**config.mk**
```make
export PLATFORM = ihp-sg13g2
export DESIGN_NAME = md_iter_unit_flat
export DESIGN_NICKNAME = d
export VERILOG_FILES = /design/src/rtl/md_iter_unit_if.sv /design/src/rtl/md_iter_unit.sv /design/src/flat_wrapper.sv
export SDC_FILE = /design/constraint.sdc
export NUM_CORES = 1
export LEC_CHECK = 0
export BUFFER_PORTS_ARGS = -buffer_cell sg13g2_buf_2
export CAP_MARGIN = 20
export CORE_ASPECT_RATIO = 0.9
export CORE_MARGIN = 22
export CORE_UTILIZATION = 55
export CTS_CLUSTER_DIAMETER = 100
export DETAILED_ROUTE_END_ITERATION = 12
export PLACE_DENSITY = 0.88
export SLEW_MARGIN = 20
export SYNTH_ARGS = -nofsm -noshare
export SYNTH_HDL_FRONTEND = slang
export SYNTH_SLANG_ARGS = --single-unit
```
**constraint.sdc**
```tcl
create_clock -name clk -period 4.1 [get_ports clk]
set_clock_uncertainty 0.2 [all_clocks]
set_input_delay 0.615 -clock clk [delete_from_list [all_inputs] [get_ports clk]]
set_output_delay 0.615 -clock clk [all_outputs]
set_load 0.01 [all_outputs]
```
**src/rtl/md_iter_unit_if.sv**
```systemverilog
// Handshake/operand bundle between the control FSM (master) and the
// iterative unsigned multiply/divide unit (slave).
interface md_iter_if;
  logic        start;
  logic        op;
  logic [31:0] a;
  logic [31:0] b;
  logic        busy;
  logic        done;
  logic [31:0] hi;
  logic [31:0] lo;
  logic        div_by_zero;

  modport master (
    output start, op, a, b,
    input  busy, done, hi, lo, div_by_zero
  );

  modport slave (
    input  start, op, a, b,
    output busy, done, hi, lo, div_by_zero
  );
endinterface

```
**src/rtl/md_iter_unit.sv**
```systemverilog
// Iterative 32-bit unsigned multiply (shift-add, LSB first) and restoring
// divide (MSB first); 32 iterations, results presented with a done pulse.
module md_iter_unit (
  input  logic       clk,
  input  logic       reset,
  md_iter_if.slave   bus
);

  typedef enum logic [1:0] {
    IDLE = 2'd0,
    RUN  = 2'd1,
    DONE = 2'd2
  } state_t;

  state_t      state_r;
  state_t      state_s;

  logic        op_r;
  logic [31:0] a_r;
  logic [31:0] b_r;
  logic [5:0]  cnt_r;
  logic [63:0] work_r;
  logic        dbz_pend_r;

  logic        busy_r;
  logic        done_r;
  logic [31:0] hi_r;
  logic [31:0] lo_r;
  logic        dbz_r;

  logic        accept_s;
  logic [63:0] work_s;
  logic [32:0] mul_sum_s;
  logic [32:0] div_sh_s;
  logic        div_ge_s;
  logic [31:0] div_rem_s;
  logic [4:0]  bit_idx_s;

  // A start only counts when nothing is in flight.
  assign accept_s = bus.start && (state_r != RUN);

  assign bus.busy        = busy_r;
  assign bus.done        = done_r;
  assign bus.hi          = hi_r;
  assign bus.lo          = lo_r;
  assign bus.div_by_zero = dbz_r;

  // Next-state logic for the IDLE/RUN/DONE controller.
  always_comb begin
    state_s = state_r;
    case (state_r)
      IDLE: begin
        if (accept_s) state_s = RUN;
        else          state_s = IDLE;
      end
      RUN: begin
        if (cnt_r == 6'd31) state_s = DONE;
        else                state_s = RUN;
      end
      DONE: begin
        if (accept_s) state_s = RUN;
        else          state_s = IDLE;
      end
      default: state_s = IDLE;
    endcase
  end

  // One multiply or divide iteration on the working register.
  always_comb begin
    work_s    = work_r;
    mul_sum_s = {1'b0, work_r[63:32]};
    div_sh_s  = 33'd0;
    div_ge_s  = 1'b0;
    div_rem_s = 32'd0;
    bit_idx_s = cnt_r[4:0];
    if (op_r == 1'b0) begin
      // Upper half accumulates a; the 33rd bit keeps the carry before the shift.
      if (b_r[bit_idx_s]) mul_sum_s = {1'b0, work_r[63:32]} + {1'b0, a_r};
      else                mul_sum_s = {1'b0, work_r[63:32]};
      work_s = {mul_sum_s, work_r[31:1]};
    end else begin
      // work_r[63:32] is the partial remainder, work_r[31:0] collects quotient bits.
      bit_idx_s = 5'd31 - cnt_r[4:0];
      div_sh_s  = {work_r[63:32], a_r[bit_idx_s]};
      div_ge_s  = (div_sh_s >= {1'b0, b_r});
      if (div_ge_s) div_rem_s = div_sh_s[31:0] - b_r;
      else          div_rem_s = div_sh_s[31:0];
      work_s = {div_rem_s, work_r[30:0], div_ge_s};
    end
  end

  // State, operand latches, iteration datapath and registered outputs.
  always_ff @(posedge clk or posedge reset) begin
    if (reset) begin
      state_r    <= IDLE;
      op_r       <= 1'b0;
      a_r        <= 32'd0;
      b_r        <= 32'd0;
      cnt_r      <= 6'd0;
      work_r     <= 64'd0;
      dbz_pend_r <= 1'b0;
      busy_r     <= 1'b0;
      done_r     <= 1'b0;
      hi_r       <= 32'd0;
      lo_r       <= 32'd0;
      dbz_r      <= 1'b0;
    end else begin
      state_r <= state_s;
      busy_r  <= (state_s == RUN);
      done_r  <= (state_s == DONE);
      if (accept_s) begin
        op_r       <= bus.op;
        a_r        <= bus.a;
        b_r        <= bus.b;
        cnt_r      <= 6'd0;
        work_r     <= 64'd0;
        dbz_pend_r <= bus.op && (bus.b == 32'd0);
        hi_r       <= 32'd0;
        lo_r       <= 32'd0;
        dbz_r      <= 1'b0;
      end else if (state_r == RUN) begin
        work_r <= work_s;
        cnt_r  <= cnt_r + 6'd1;
        if (state_s == DONE) begin
          hi_r  <= work_s[63:32];
          lo_r  <= work_s[31:0];
          dbz_r <= dbz_pend_r;
        end else begin
          hi_r  <= hi_r;
          lo_r  <= lo_r;
          dbz_r <= dbz_r;
        end
      end else begin
        work_r <= work_r;
        cnt_r  <= cnt_r;
      end
    end
  end

endmodule

```
**src/flat_wrapper.sv**
```systemverilog
// flat-port wrapper written by rule: the top's interface ports become plain ports
module md_iter_unit_flat 
  (clk, reset, bus_start, bus_op, bus_a, bus_b, bus_busy, bus_done, bus_hi, bus_lo, bus_div_by_zero);
  md_iter_if bus_i ();
  input  logic clk;
  input  logic reset;
  input wire logic [$bits(bus_i.start)-1:0] bus_start;
  input wire logic [$bits(bus_i.op)-1:0] bus_op;
  input wire logic [$bits(bus_i.a)-1:0] bus_a;
  input wire logic [$bits(bus_i.b)-1:0] bus_b;
  output wire logic [$bits(bus_i.busy)-1:0] bus_busy;
  output wire logic [$bits(bus_i.done)-1:0] bus_done;
  output wire logic [$bits(bus_i.hi)-1:0] bus_hi;
  output wire logic [$bits(bus_i.lo)-1:0] bus_lo;
  output wire logic [$bits(bus_i.div_by_zero)-1:0] bus_div_by_zero;
  assign bus_i.start = bus_start;
  assign bus_i.op = bus_op;
  assign bus_i.a = bus_a;
  assign bus_i.b = bus_b;
  assign bus_busy = bus_i.busy;
  assign bus_done = bus_i.done;
  assign bus_hi = bus_i.hi;
  assign bus_lo = bus_i.lo;
  assign bus_div_by_zero = bus_i.div_by_zero;
  md_iter_unit u_core (.clk(clk), .reset(reset), .bus(bus_i));
endmodule
```
Word level (Yosys, flattened, before mapping)
Index checks and enable logic that the tools add are counted.
- $add $sub $neg: 4
- equality and inequality tests: 6
- muxes and demuxes: 23
- $lt $le $gt $ge: 3
- reduce and logical (&&, ||, !) cells: 8
- operator list (kind ; number):
    32-bit 2-to-1 mux ; 7
    64-bit 2-to-1 mux ; 3
    32-bit by 32-bit adder with 33-bit output ; 1
    33-bit by 32-bit >= comparator with 1-bit output ; 1
    33-bit 2-to-1 mux ; 1
    32-bit logical NOT ; 1
    32-bit subtractor ; 1
    5-bit by 6-bit less-than comparator with 1-bit output, second input constant ; 2
    6-bit 2-to-1 mux ; 2
    1-bit binary-select mux with 5-bit select ; 2
    6-bit by 1-bit adder with 6-bit output, second input constant ; 1
    6-bit by 5-bit == test with 1-bit output, second input constant ; 1
    1-bit 2-to-1 mux ; 6
    5-bit subtractor, first input constant ; 1
    2-bit by 1-bit == test with 1-bit output, second input constant ; 2
    2-bit == test, second input constant ; 2
    2-bit one-hot mux with 2 select lines ; 1
    2-bit nonzero test ; 2
    1-bit logical AND ; 2
    2-bit logical NOT ; 1
    2-bit 2-to-1 mux ; 1
    2-bit by 1-bit inequality test with 1-bit output, second input constant ; 1
    2-bit AND reduction ; 1
    2-bit OR reduction ; 1
- word-level logic and storage cells: 56
- output and inout port bits: 67
- input bits: 68
- flip-flop bits (word level): 205

Logic depth before layout (Yosys ltp)
Gate-level depths: netlist of run 1.
- depth in word-level cells: 9
- depth in mapped cells: 22
- depth with buffers taken out: 14

Least setup slack after synthesis of run 1
OpenSTA, ideal clock, no wires.
- path kind: reg2reg
- start point: register u_core.cnt_r[2]
- end point: register u_core.hi_r[24], in the netlist u_core.bus.hi[24]
- data required time: 3.773 ns
- stages on the path, launching flop included: 22
- clock period less this slack: 2.834 ns
- setup slack: 1.266 ns
- path buffers: 7
- setup time: 0.127 ns
- data arrival time: 2.507 ns
- cell sequence: dfrbpq_1 > buf_16 > buf_16 > mux2_1 > mux4_1 > mux4_1 > o21ai_1 > buf_4 > nand4_1 > buf_2 > nand3b_1 > buf_4 > a221oi_1 > buf_4 > nor3_2 > nor3_2 > a21o_2 > buf_8 > nand2_2 > or4_1 > xor2_1 > o21ai_1
- longest elaborated chain between the ends: 9
- elaborated cells on any way between the ends: 19
- those cells by class: add/sub (2); order compare (1); eq/ne (2); mux (12); reduce/logical (2)
- ends and longest elaborated chain (item ; line ; RTL):
    from (decl) ; md_iter_unit.sv:21 ; logic [5:0] cnt_r;
    from (signal assigned) ; md_iter_unit.sv:123 ; cnt_r <= cnt_r + 6'd1;
    from (signal assigned) ; md_iter_unit.sv:135 ; cnt_r <= cnt_r;
    5-bit subtractor ; md_iter_unit.sv:83 ; bit_idx_s = 5'd31 - cnt_r[4:0];
    1-bit binary-select mux with 5-bit select ; md_iter_unit.sv:84 ; div_sh_s = {work_r[63:32], a_r[bit_idx_s]};
    1-bit 2-to-1 mux (implied by the code) ; md_iter_unit.sv:84 ;
    32-bit subtractor or 33-bit by 32-bit >= comparator with 1-bit output (tied branches) ; md_iter_unit.sv:86, md_iter_unit.sv:85 ;
    32-bit 2-to-1 mux ; md_iter_unit.sv:86 ; if (div_ge_s) div_rem_s = div_sh_s[31:0] - b_r;
    64-bit 2-to-1 mux ; md_iter_unit.sv:76 ; if (op_r == 1'b0) begin
    32-bit 2-to-1 mux ; md_iter_unit.sv:124 ; if (state_s == DONE) begin
    32-bit 2-to-1 mux ; md_iter_unit.sv:121 ; end else if (state_r == RUN) begin
    32-bit 2-to-1 mux ; md_iter_unit.sv:111 ; if (accept_s) begin
    to (signal assigned) ; md_iter_unit.sv:125 ; hi_r <= work_s[63:32];
    to (signal assigned) ; md_iter_unit.sv:129 ; hi_r <= hi_r;
    to (decl) ; md_iter_unit.sv:27 ; logic [31:0] hi_r;
Parallel ways exist; a longest one is shown, timed or not. The select of a mux whose other input is x is not followed.
A chain may end at the register's enable or synchronous reset.

Worst setup path after layout of run 1
- start point: register u_core.cnt_r[2]
- end point: register u_core.work_r[41]
- longest elaborated chain between the ends: 8
- elaborated cells on any way between the ends: 12
- those cells by class: add/sub (2); order compare (1); mux (9)
- ends and longest elaborated chain (item ; line ; RTL):
    5-bit subtractor ; md_iter_unit.sv:83 ;
    1-bit binary-select mux with 5-bit select ; md_iter_unit.sv:84 ;
    1-bit 2-to-1 mux (implied by the code) ; md_iter_unit.sv:84 ;
    32-bit subtractor or 33-bit by 32-bit >= comparator with 1-bit output (tied branches) ; md_iter_unit.sv:86, md_iter_unit.sv:85 ;
    32-bit 2-to-1 mux ; md_iter_unit.sv:86 ;
    64-bit 2-to-1 mux (*) ; md_iter_unit.sv:76 ;
    64-bit 2-to-1 mux (*) ; md_iter_unit.sv:121 ;
    64-bit 2-to-1 mux (*) ; md_iter_unit.sv:111 ;
    to (signal assigned) ; md_iter_unit.sv:122 ; work_r <= work_s;
    to (signal assigned) ; md_iter_unit.sv:134 ; work_r <= work_r;
    to (decl) ; md_iter_unit.sv:22 ; logic [63:0] work_r;
Every way passes the cells marked *; elsewhere a longest branch is shown, timed or not. The select of a mux whose other input is x is not followed.

==> results.yml, run 1 <==
outcome:
  outcome: "complete, no violations"
sta:
  slew_headroom_pct: 76.0
  period_minus_slack_ps: 3900
  clock.fmax_mhz: 256
  setup_viol: 0
  hold_viol: 0
  drv_fanout: 0
  postLayoutSetupSlackWorst_ps: 196
  timing.final.crit_share_pct: 95.2
  finalSetupTns_ps: 0
  rsz0062_at_grt: "false"
  slew_violations: 0
  tightest_slew_ps: 601
global_route:
  grt_max_degree: 9
  globalRouteTotalUtil_pct: 11.6
  gr-total-overflow: 0
  antenna_found_initial: 0
  grt_pass1_wl_um: 91800
  grt_pass1_vias: 12700
cells_and_area:
  drive_gt1_share_pct: 10.8
  antenna_cells: 0
  fill_cells: 2315
  syn_to_final_growth_pct: 7.73
  nets: 1881
synth:
  ys.flop_type: "dfrbpq_1"
  synth-simple-area-share_pct: 21.9
  ys_warn_count: 1
  syn_area_mm2: 0.0255
  muxShareOfSynthArea_pct: 7.31
  syn_avg_cell_area_um2: 15.1
  synth_xor_area_share_pct: 6.67
  synth_commonest_cells: "203 x dfrbpq_1, 171 x o21ai_1, 142 x buf_1"
  yosysMostFrequentCell: "dfrbpq_1"
  synth_top_area_share_pct: 39.1
  ys_ff_latch: 203
  yosysTopAreaCell: "dfrbpq_1"
  postSynthCellCount: 1684
  synth_cell_types: 36
  seq_area_frac_synth_pct: 39.1
  synthTopCellsByArea: "dfrbpq_1 39%, o21ai_1 6.1%, mux2_1 4.9%"
  synth_comb_area_leader: "simple AND/OR/NAND/NOR gates"
  synth_compound_area_share_pct: 16.2
  synth_nets: 1752
power:
  power_switching_share_pct: 36.8
  power_frac_clock_pct: 16.7
  power_frac_seq_pct: 38.3
  p_leak_nw: 1300
  p_per_area_mw_per_mm2: 371
  ir_worst_vdd_mv: 6.13
  power_frac_comb_pct: 45.0
  switchingPower_mw: 3.75
  internal-power_mw: 6.44
routing:
  drc_errors: 0
  viasPerCell: 7.37
  wl_per_cell_um: 34.0
  num_vias: 13400
  first_pass_iters: 5
  drtIter0Drc: 1006
  wl_um: 61600
  ant_nets: 0
cts:
  cts-root-buf: "buf_8"
  cts_buffers: 31
  postCtsSetupRepairBufs: 0
  cts_tree: "done"
  cts_hold_buf: 0
  cts_resized: 0
  cts.sinks: 203
  htreeDepth: 2
  cts_buffer_depth: 3
  clk_pin_slew_worst_paths_ps: 30
  clkLatencyLatePin_ps: 310
placed_design:
  place_ws_ps: 387
  place.gp.congestion: 0.529
  portBuffers: 134
  dp_hpwl_um: 48800
setup_path:
  critPathKind: "flop to flop"
  start_kind: "flop"
  crit_path_end_kind: "flop"
  cp_max_fo: 8
  cp.required_ps: 4080
  crit_arrival_ps: 3890
die:
  die_area_mm2: 0.0672
  die_w_um: 271
  dieHeight_um: 248
  start_util_pct: 56.1
  taps: 0
  rows: 53
  ios: 135
  coreArea_mm2: 0.0454
hold_path:
  hp-class: "flop to flop"
run:
  drv_cap: 0
==> stage by stage <==
| step | instance area [um^2] | util, % | power (mW) | cells | hold slack [ps] |
|---|---|---|---|---|---|
| detailed placement | 26000 | 57.3 | 8.31 | 1780 | 76.8 |
| global placement | 26000 | 57.3 | 8.11 | 1780 | 72.7 |
| global route | 27400 | 60.4 | 10.7 | 1814 | 105 |
| floorplan | 25500 | - | 7.51 | 1684 | 62.4 |
| finish | 27400 | 60.4 | 10.2 | 1814 | 84.3 |
| CTS | 27400 | 60.4 | 10.0 | 1814 | 86.7 |
==> per-layer routing <==
layer | part of all wire (%) | track usage [%] | vias to the layer above | wire length, um
Metal5 | 0.64 | 0.133 | - | 396
Metal4 | 8.1 | 0.773 | 42 | 5020
Metal3 | 46 | 19.1 | 790 | 28200
Metal2 | 45 | 27.5 | 6310 | 28000
Metal1 | - | - | 6236 | -
==> cells by family after synthesis <==
group / count (synthesis)
AO/OA/AOI/OAI: 400
XOR/XNOR: 117
buffers and inverters: 269
flip-flops: 203
multiplexers: 85
AND/OR/NAND/NOR: 610
==> worst max-delay path, cell delays in order, from the launching register on <==
cell and delay [ps]:
dfrbpq_1 260, buf_1 250, mux2_1 240, mux4_1 200
mux4_1 250, o21ai_1 270, nand4_1 320, nand3b_1 190
a221oi_1 260, nor3_2 150, nor3_2 100, nor3_2 300
buf_1 310, nor3_1 120, xnor2_1 120, a21oi_1 130
mux2_1 130
==> cell type report <==
type,count,area [um^2],area share (%)
Timing Repair Buffer,310,2490,9.09
Sequential cell,203,9940,36.3
Clock buffer,34,1430,5.22
Multi-Input combinational cell,1212,13300,48.3
Inverter,55,301,1.10
==> sequential cells by signal, summed over array words and instances, names as in the netlist <==
signal                  count
u_core.a_r                 32
u_core.b_r                 32
u_core.bus.div_by_zero      1
u_core.bus.done             1
u_core.bus.hi              32
u_core.bus.lo              32
u_core.cnt_r                6
u_core.dbz_pend_r           1
u_core.op_r                 1
u_core.state_r              1
u_core.work_r              64
==> layout by cell type (no fill, tap or decap), types with 18 or more instances in the layout <==
master | synthesis | layout
inv_1 | 55 | 54
nand3b_1 | 42 | 42
a21o_1 | 42 | 42
nor3_1 | 44 | 44
nand2_1 | 139 | 139
nor3_2 | 22 | 22
dfrbpq_1 | 203 | 203
xor2_1 | 32 | 32
and2_1 | 46 | 46
o21ai_1 | 171 | 171
buf_1 | 142 | 176
nor2_1 | 125 | 125
buf_2 | 50 | 134
buf_16 | 3 | 29
nor2b_1 | 30 | 30
nand3_1 | 54 | 54
mux2_1 | 69 | 69
a221oi_1 | 57 | 57
xnor2_1 | 85 | 85
a22oi_1 | 18 | 18
a21oi_1 | 110 | 110
nand2b_1 | 38 | 38
==> final timing paths <==
kind	startpoint	end	slack, ps	cells past startpoint
worst max-delay path	u_core.cnt_r[2]$_DFFE_PP0P_	u_core.work_r[41]$_DFFE_PP0P_	200	16
worst min-delay path	u_core.bus.hi[2]$_DFFE_PP0P_	u_core.bus.hi[2]$_DFFE_PP0P_	80	2
worst max register to register	u_core.cnt_r[2]$_DFFE_PP0P_	u_core.work_r[41]$_DFFE_PP0P_	200	16
worst min register to register	u_core.bus.hi[2]$_DFFE_PP0P_	u_core.bus.hi[2]$_DFFE_PP0P_	80	2
max in group asynchronous	reset	u_core.a_r[9]$_DFFE_PP0P_	2170	6
min in group asynchronous	reset	u_core.work_r[0]$_DFFE_PP0P_	410	2
==> power groups by stage <==
stage	combinational, mW	clock, mW	sequential [mW]
after detailed placement	4.41	0	3.90
final	4.59	1.70	3.90
after CTS	4.46	1.70	3.88
after global placement	4.23	0	3.88
after global routing	4.94	1.77	3.94
after floorplan	3.97	0	3.54
Power figures use the tool's default switching activity.
==> run 2, diff against run 1 <==
--- a/config.mk
+++ b/config.mk
@@ -7,8 +7,6 @@
 export LEC_CHECK = 0
 export BUFFER_PORTS_ARGS = -buffer_cell sg13g2_buf_2
 export CAP_MARGIN = 20
-export CORE_ASPECT_RATIO = 0.9
-export CORE_MARGIN = 22
 export CORE_UTILIZATION = 55
 export CTS_CLUSTER_DIAMETER = 100
 export DETAILED_ROUTE_END_ITERATION = 12
==> run 2 against run 1 <==
  * Die area decreased by 6.9%
  * Via count decreased by 1.8%
  * Hold slack improved by 3.0 ps
  * Sequential cell count unchanged
  * Combinational power about the same
  * Clock power about the same
  * Sequential share of layout area about the same
  * Clock-buffer cell count unchanged
  * Cell area about the same
  * Global-route usage increased by 0.79 points
  * Cell count increased by 0.28%
  * Critical endpoint is now u_core.bus.hi[25]$_DFFE_PP0P_
==> results.yml, run 2 (synthesis gave the netlist of run 1 again) <==
global_route:
  grt_max_degree: 9
  globalRouteTotalUtil_pct: 12.4
  antenna_found_initial: 0
  gr-total-overflow: 0
  grt_pass1_wl_um: 90900
  grt_pass1_vias: 12600
die:
  start_util_pct: 56.1
  ios: 135
  dieHeight_um: 250
  die_w_um: 250
  taps: 0
  die_area_mm2: 0.0626
  rows: 56
  coreArea_mm2: 0.0454
setup_path:
  cp_max_fo: 8
  r2r_setup_slack_ps: 340
  slowest_delay_ps: 420
  reg2reg_to: "u_core.bus.hi[25]$_DFFE_PP0P_"
  cp_cell_sequence: "buf_1, mux4_1, mux4_1, o21ai_1, nand4_1, nand3b_1, a221oi_1, nor3_2, nor3_2, a21oi_2, buf_1, nor3_1, xor2_1, o21ai_1, o21ai_1"
  cpMaxStageDelayCell: "a221oi_1"
  cp.required_ps: 4060
  critPathKind: "flop to flop"
  worstReg2RegStart: "u_core.cnt_r[0]$_DFFE_PP0P_"
  cp_num_buf_inv: 2
  cp_common_cell: "o21ai_1"
  worstRegToRegCells: 15
  start_kind: "flop"
  crit_arrival_ps: 3720
  crit_path_end_kind: "flop"
  crit_family: "compound AO/OA/AOI/OAI gates"
cts:
  cts_resized: 0
  cts_tree: "done"
  cts-root-buf: "buf_8"
  clkLatencyLatePin_ps: 310
  cts_buffers: 31
  htreeDepth: 2
  clk_pin_slew_worst_paths_ps: 30
  cts.sinks: 203
  postCtsSetupRepairBufs: 0
  cts_buffer_depth: 3
  cts_hold_buf: 0
routing:
  first_pass_iters: 5
  drc_errors: 0
  drtIter0Drc: 1184
  ant_nets: 0
  num_vias: 13100
  wl_um: 60600
  wl_per_cell_um: 33.3
  viasPerCell: 7.22
hold_path:
  hp-start: "u_core.bus.hi[0]$_DFFE_PP0P_"
  holdPathEnd: "u_core.bus.hi[0]$_DFFE_PP0P_"
  hp-class: "flop to flop"
  min_path_cells: 2
sta:
  tightest_slew_ps: 554
  period_minus_slack_ps: 3760
  hold_viol: 0
  timing.final.crit_share_pct: 91.6
  slew_headroom_pct: 77.9
  clock.fmax_mhz: 266
  finalSetupTns_ps: 0
  rsz0062_at_grt: "false"
  setup_viol: 0
  drv_fanout: 0
  slew_violations: 0
  hold_ws_ps: 87.3
cells_and_area:
  fin_util_pct: 60.4
  largest_reg_flops: 64
  final_common_cell: "dfrbpq_1"
  antenna_cells: 0
  nets: 1884
  drive_gt1_share_pct: 10.9
  fin_area_mm2: 0.0275
  regMostFlops: "u_core.work_r"
  syn_to_final_growth_pct: 7.79
  layout_common_cells: "203 x dfrbpq_1, 176 x buf_1, 171 x o21ai_1"
placed_design:
  post_dp_cell_area_mm2: 0.0260
  portBuffers: 134
  place.gp.congestion: 0.537
  dp_hpwl_um: 47600
power:
  ir_worst_vdd_mv: 6.67
  p_leak_nw: 1300
  p_total_mw: 10.2
  p_per_area_mw_per_mm2: 370
outcome:
  outcome: "complete, no violations"
run:
  drv_cap: 0
[run 2: changes by cell type in the layout (fill, tap and decap cells not counted), sizes merged]
cell  previous run  this run
buf            344       347
inv             55        57
[run 2: worst max-delay path by stage]
stage | start | end | slack [ps] | depth (start not counted)
after floorplan | u_core.cnt_r[2]$_DFFE_PP0P_ | u_core.bus.hi[24]$_DFFE_PP0P_ | 1270 | 21
after detailed placement | u_core.cnt_r[0]$_DFFE_PP0P_ | u_core.bus.hi[9]$_DFFE_PP0P_ | 460 | 15
after CTS | u_core.cnt_r[0]$_DFFE_PP0P_ | u_core.bus.hi[9]$_DFFE_PP0P_ | 470 | 15
after global routing | u_core.cnt_r[1]$_DFFE_PP0P_ | u_core.work_r[55]$_DFFE_PP0P_ | 210 | 16
after global placement | u_core.cnt_r[0]$_DFFE_PP0P_ | u_core.work_r[41]$_DFFE_PP0P_ | 700 | 15
final | u_core.cnt_r[0]$_DFFE_PP0P_ | u_core.bus.hi[25]$_DFFE_PP0P_ | 340 | 15
[run 2: final cells by class]
type                       count  area (um^2)
fill                        2287        18000
multi-input combinational   1212        13300
sequential                   203         9940
timing repair buffer         313         2520
clock buffer                  34         1410
inverter                      55          301
clock inverter                 2         10.9
[run 2: report_power, final]
group | internal [mW] | switching, mW | total [mW]
Sequential | 3.41 | 0.497 | 3.91
Clock | 1.09 | 0.600 | 1.70
Combinational | 1.92 | 2.64 | 4.56
[run 2: worst reg2reg max path, stage delays in order (launching register included)]
cell	delay, ps
dfrbpq_1	360
buf_1	330
mux4_1	170
mux4_1	230
o21ai_1	190
nand4_1	150
nand3b_1	190
a221oi_1	420
nor3_2	130
nor3_2	260
a21oi_2	220
buf_1	220
nor3_1	180
xor2_1	150
o21ai_1	90
o21ai_1	110
[run 2: routing by layer]
| metal | routed length [um] | vias up | global-route usage [%] |
|---|---|---|---|
| Metal2 | 28300 | 6045 | 30.5 |
| Metal4 | 6120 | 30 | 1.54 |
| Metal3 | 26000 | 822 | 19.0 |
| Metal5 | 172 | - | 0 |
| Metal1 | - | 6237 | - |
[run 2: stage by stage]
stage	instances	worst slack (ps)
after floorplan	1684	1270
after global placement	1783	698
after detailed placement	1783	462
after CTS	1819	473
after global routing	1819	206
final	1819	345
==> run 3, diff against run 2 <==
--- a/config.mk
+++ b/config.mk
@@ -11,6 +11,7 @@
 export CTS_CLUSTER_DIAMETER = 100
 export DETAILED_ROUTE_END_ITERATION = 12
 export PLACE_DENSITY = 0.88
+export SETUP_SLACK_MARGIN = 0.5
 export SLEW_MARGIN = 20
 export SYNTH_ARGS = -nofsm -noshare
 export SYNTH_HDL_FRONTEND = slang
==> run 3 against run 2 <==
  * Total power increased by 0.34%
  * Sequential power about the same
  * Global-route usage stayed put
  * Critical path depth rose by 1
  * Via count rose by 0.98%
  * Cell area rose by 0.30%
  * Clock-buffer cell count unchanged
  * Combinational power hardly changed
  * Die area is the same
  * Clock power about the same
  * Setup slack gained 280 ps
==> results.yml, run 3 (synthesis gave the netlist of run 1 again) <==
outcome:
  outcome: "complete, no violations"
power:
  ir_worst_vdd_mv: 7.22
  p_leak_nw: 1300
  p_per_area_mw_per_mm2: 370
  p_total_mw: 10.2
cells_and_area:
  drive_gt1_share_pct: 11.2
  fin_util_pct: 60.6
  multi_input_area_mm2: 0.0133
  regMostFlops: "u_core.work_r"
  syn_to_final_growth_pct: 8.12
  final_cells: 1829
  largest_reg_flops: 64
  nets: 1894
  layout_common_cells: "203 x dfrbpq_1, 181 x buf_1, 171 x o21ai_1"
  area.sequential_mm2: 0.00994
  fill_cells: 2277
  antenna_cells: 0
  fin_area_mm2: 0.0275
  final_common_cell: "dfrbpq_1"
sta:
  setup_viol: 0
  postLayoutSetupSlackWorst_ps: 622
  period_minus_slack_ps: 3480
  timing.final.crit_share_pct: 84.8
  rsz0062_at_grt: "false"
  slew_violations: 0
  finalSetupTns_ps: 0
  drv_fanout: 0
  slew_headroom_pct: 78.4
  clock.fmax_mhz: 288
  hold_viol: 0
  hold_ws_ps: 84.1
  tightest_slew_ps: 543
cts:
  cts_buffer_depth: 3
  cts.sinks: 203
  clkLatencyLatePin_ps: 310
  cts_buffers: 31
  cts_tree: "done"
  cts-root-buf: "buf_8"
  cts_hold_buf: 0
  clk_pin_slew_worst_paths_ps: 30
  htreeDepth: 2
die:
  die_w_um: 250
  coreArea_mm2: 0.0454
  taps: 0
  die_area_mm2: 0.0626
  rows: 56
  ios: 135
  dieHeight_um: 250
  start_util_pct: 56.1
placed_design:
  dp_hpwl_um: 47600
  place_ws_ps: 462
  dp_cells: 1783
  place.gp.congestion: 0.537
  post_dp_cell_area_mm2: 0.0260
  portBuffers: 134
setup_path:
  slowest_delay_ps: 260
  worstRegToRegCells: 16
  critPathKind: "flop to flop"
  cp_cell_sequence: "buf_1, mux2_1, mux4_1, mux4_1, o21ai_1, nand4_1, nand3b_1, a221oi_1, nor3_2, nor3_2, a21oi_2, buf_1, nor3_1, xnor2_1, a21oi_1, a21o_1"
  cp.required_ps: 4080
  crit_family: "compound AO/OA/AOI/OAI gates"
  cp_num_buf_inv: 2
  reg2reg_to: "u_core.work_r[52]$_DFFE_PP0P_"
  cp_max_fo: 8
  start_kind: "flop"
  crit_path_end_kind: "flop"
  r2r_setup_slack_ps: 620
  cpMaxStageDelayCell: "dfrbpq_1"
  crit_arrival_ps: 3460
  worstReg2RegStart: "u_core.cnt_r[2]$_DFFE_PP0P_"
hold_path:
  min_path_cells: 2
  hp-start: "u_core.bus.hi[0]$_DFFE_PP0P_"
  hp-class: "flop to flop"
  holdPathEnd: "u_core.bus.hi[0]$_DFFE_PP0P_"
global_route:
  globalRouteTotalUtil_pct: 12.4
  grt_pass1_vias: 12600
  gr-total-overflow: 0
  grt_max_degree: 9
  grt_pass1_wl_um: 90900
  antenna_found_initial: 0
routing:
  route.metal3.wl_um: 25900
  drtIter0Drc: 1154
  highest_layer: "Metal5"
  metal4_length_um: 6410
  ant_nets: 0
  wl_per_cell_um: 33.2
  wl_um: 60800
  first_pass_iters: 5
  viasPerCell: 7.25
  wl_metal2_um: 28300
  num_vias: 13300
  drc_errors: 0
run:
  drv_cap: 0
## run 3: cell count changes in the layout (fill, tap and decap cells not counted)
cell and change:
buf_2 +5, buf_1 +5
## run 3: power by group
group	internal, mW	switching, mW	total, mW
Sequential	3.41	0.495	3.91
Combinational	1.94	2.65	4.59
Clock	1.09	0.606	1.70
Total	6.45	3.75	10.2
## run 3: worst reg2reg max path: cells and delay by family (launching register included)
family / cells / stage delay, ps
AOI/OAI and AO/OA: 5 / 900
DFF: 1 / 260
xor gates and xnor gates: 1 / 120
buffers and inverters: 2 / 440
muxes: 3 / 660
and+or+nand+nor: 5 / 740
## run 3: repair_timing
action	CTS	global route
setup endpoints to repair	13	51
pin swaps	1	5
resized for setup	0	3
setup buffers	1	9
## run 3: worst max-delay path by stage
| stage | start | endpoint | depth (start not counted) |
|---|---|---|---|
| after global placement | u_core.cnt_r[0]$_DFFE_PP0P_ | u_core.work_r[41]$_DFFE_PP0P_ | 15 |
| after global routing | u_core.cnt_r[2]$_DFFE_PP0P_ | u_core.work_r[52]$_DFFE_PP0P_ | 16 |
| final | u_core.cnt_r[2]$_DFFE_PP0P_ | u_core.work_r[52]$_DFFE_PP0P_ | 16 |
| after detailed placement | u_core.cnt_r[0]$_DFFE_PP0P_ | u_core.bus.hi[9]$_DFFE_PP0P_ | 15 |
| after floorplan | u_core.cnt_r[2]$_DFFE_PP0P_ | u_core.bus.hi[24]$_DFFE_PP0P_ | 21 |
| after CTS | u_core.cnt_r[0]$_DFFE_PP0P_ | u_core.work_r[55]$_DFFE_PP0P_ | 15 |
## run 3: layout make-up
| type | count | area share, % |
|---|---|---|
| repair buffers | 323 | 9.45 |
| inverters | 55 | 1.09 |
| flip-flops and latches | 203 | 36.1 |
| clock inverters | 2 | 0.0395 |
| multi-input cells | 1212 | 48.2 |
| clock buffers | 34 | 5.13 |
## run 3: routing by layer
| layer | track usage (%) | vias to the layer above |
|---|---|---|
| Metal3 | 19.0 | 897 |
| Metal5 | 0 | - |
| Metal1 | - | 6251 |
| Metal2 | 30.5 | 6091 |
| Metal4 | 1.54 | 24 |
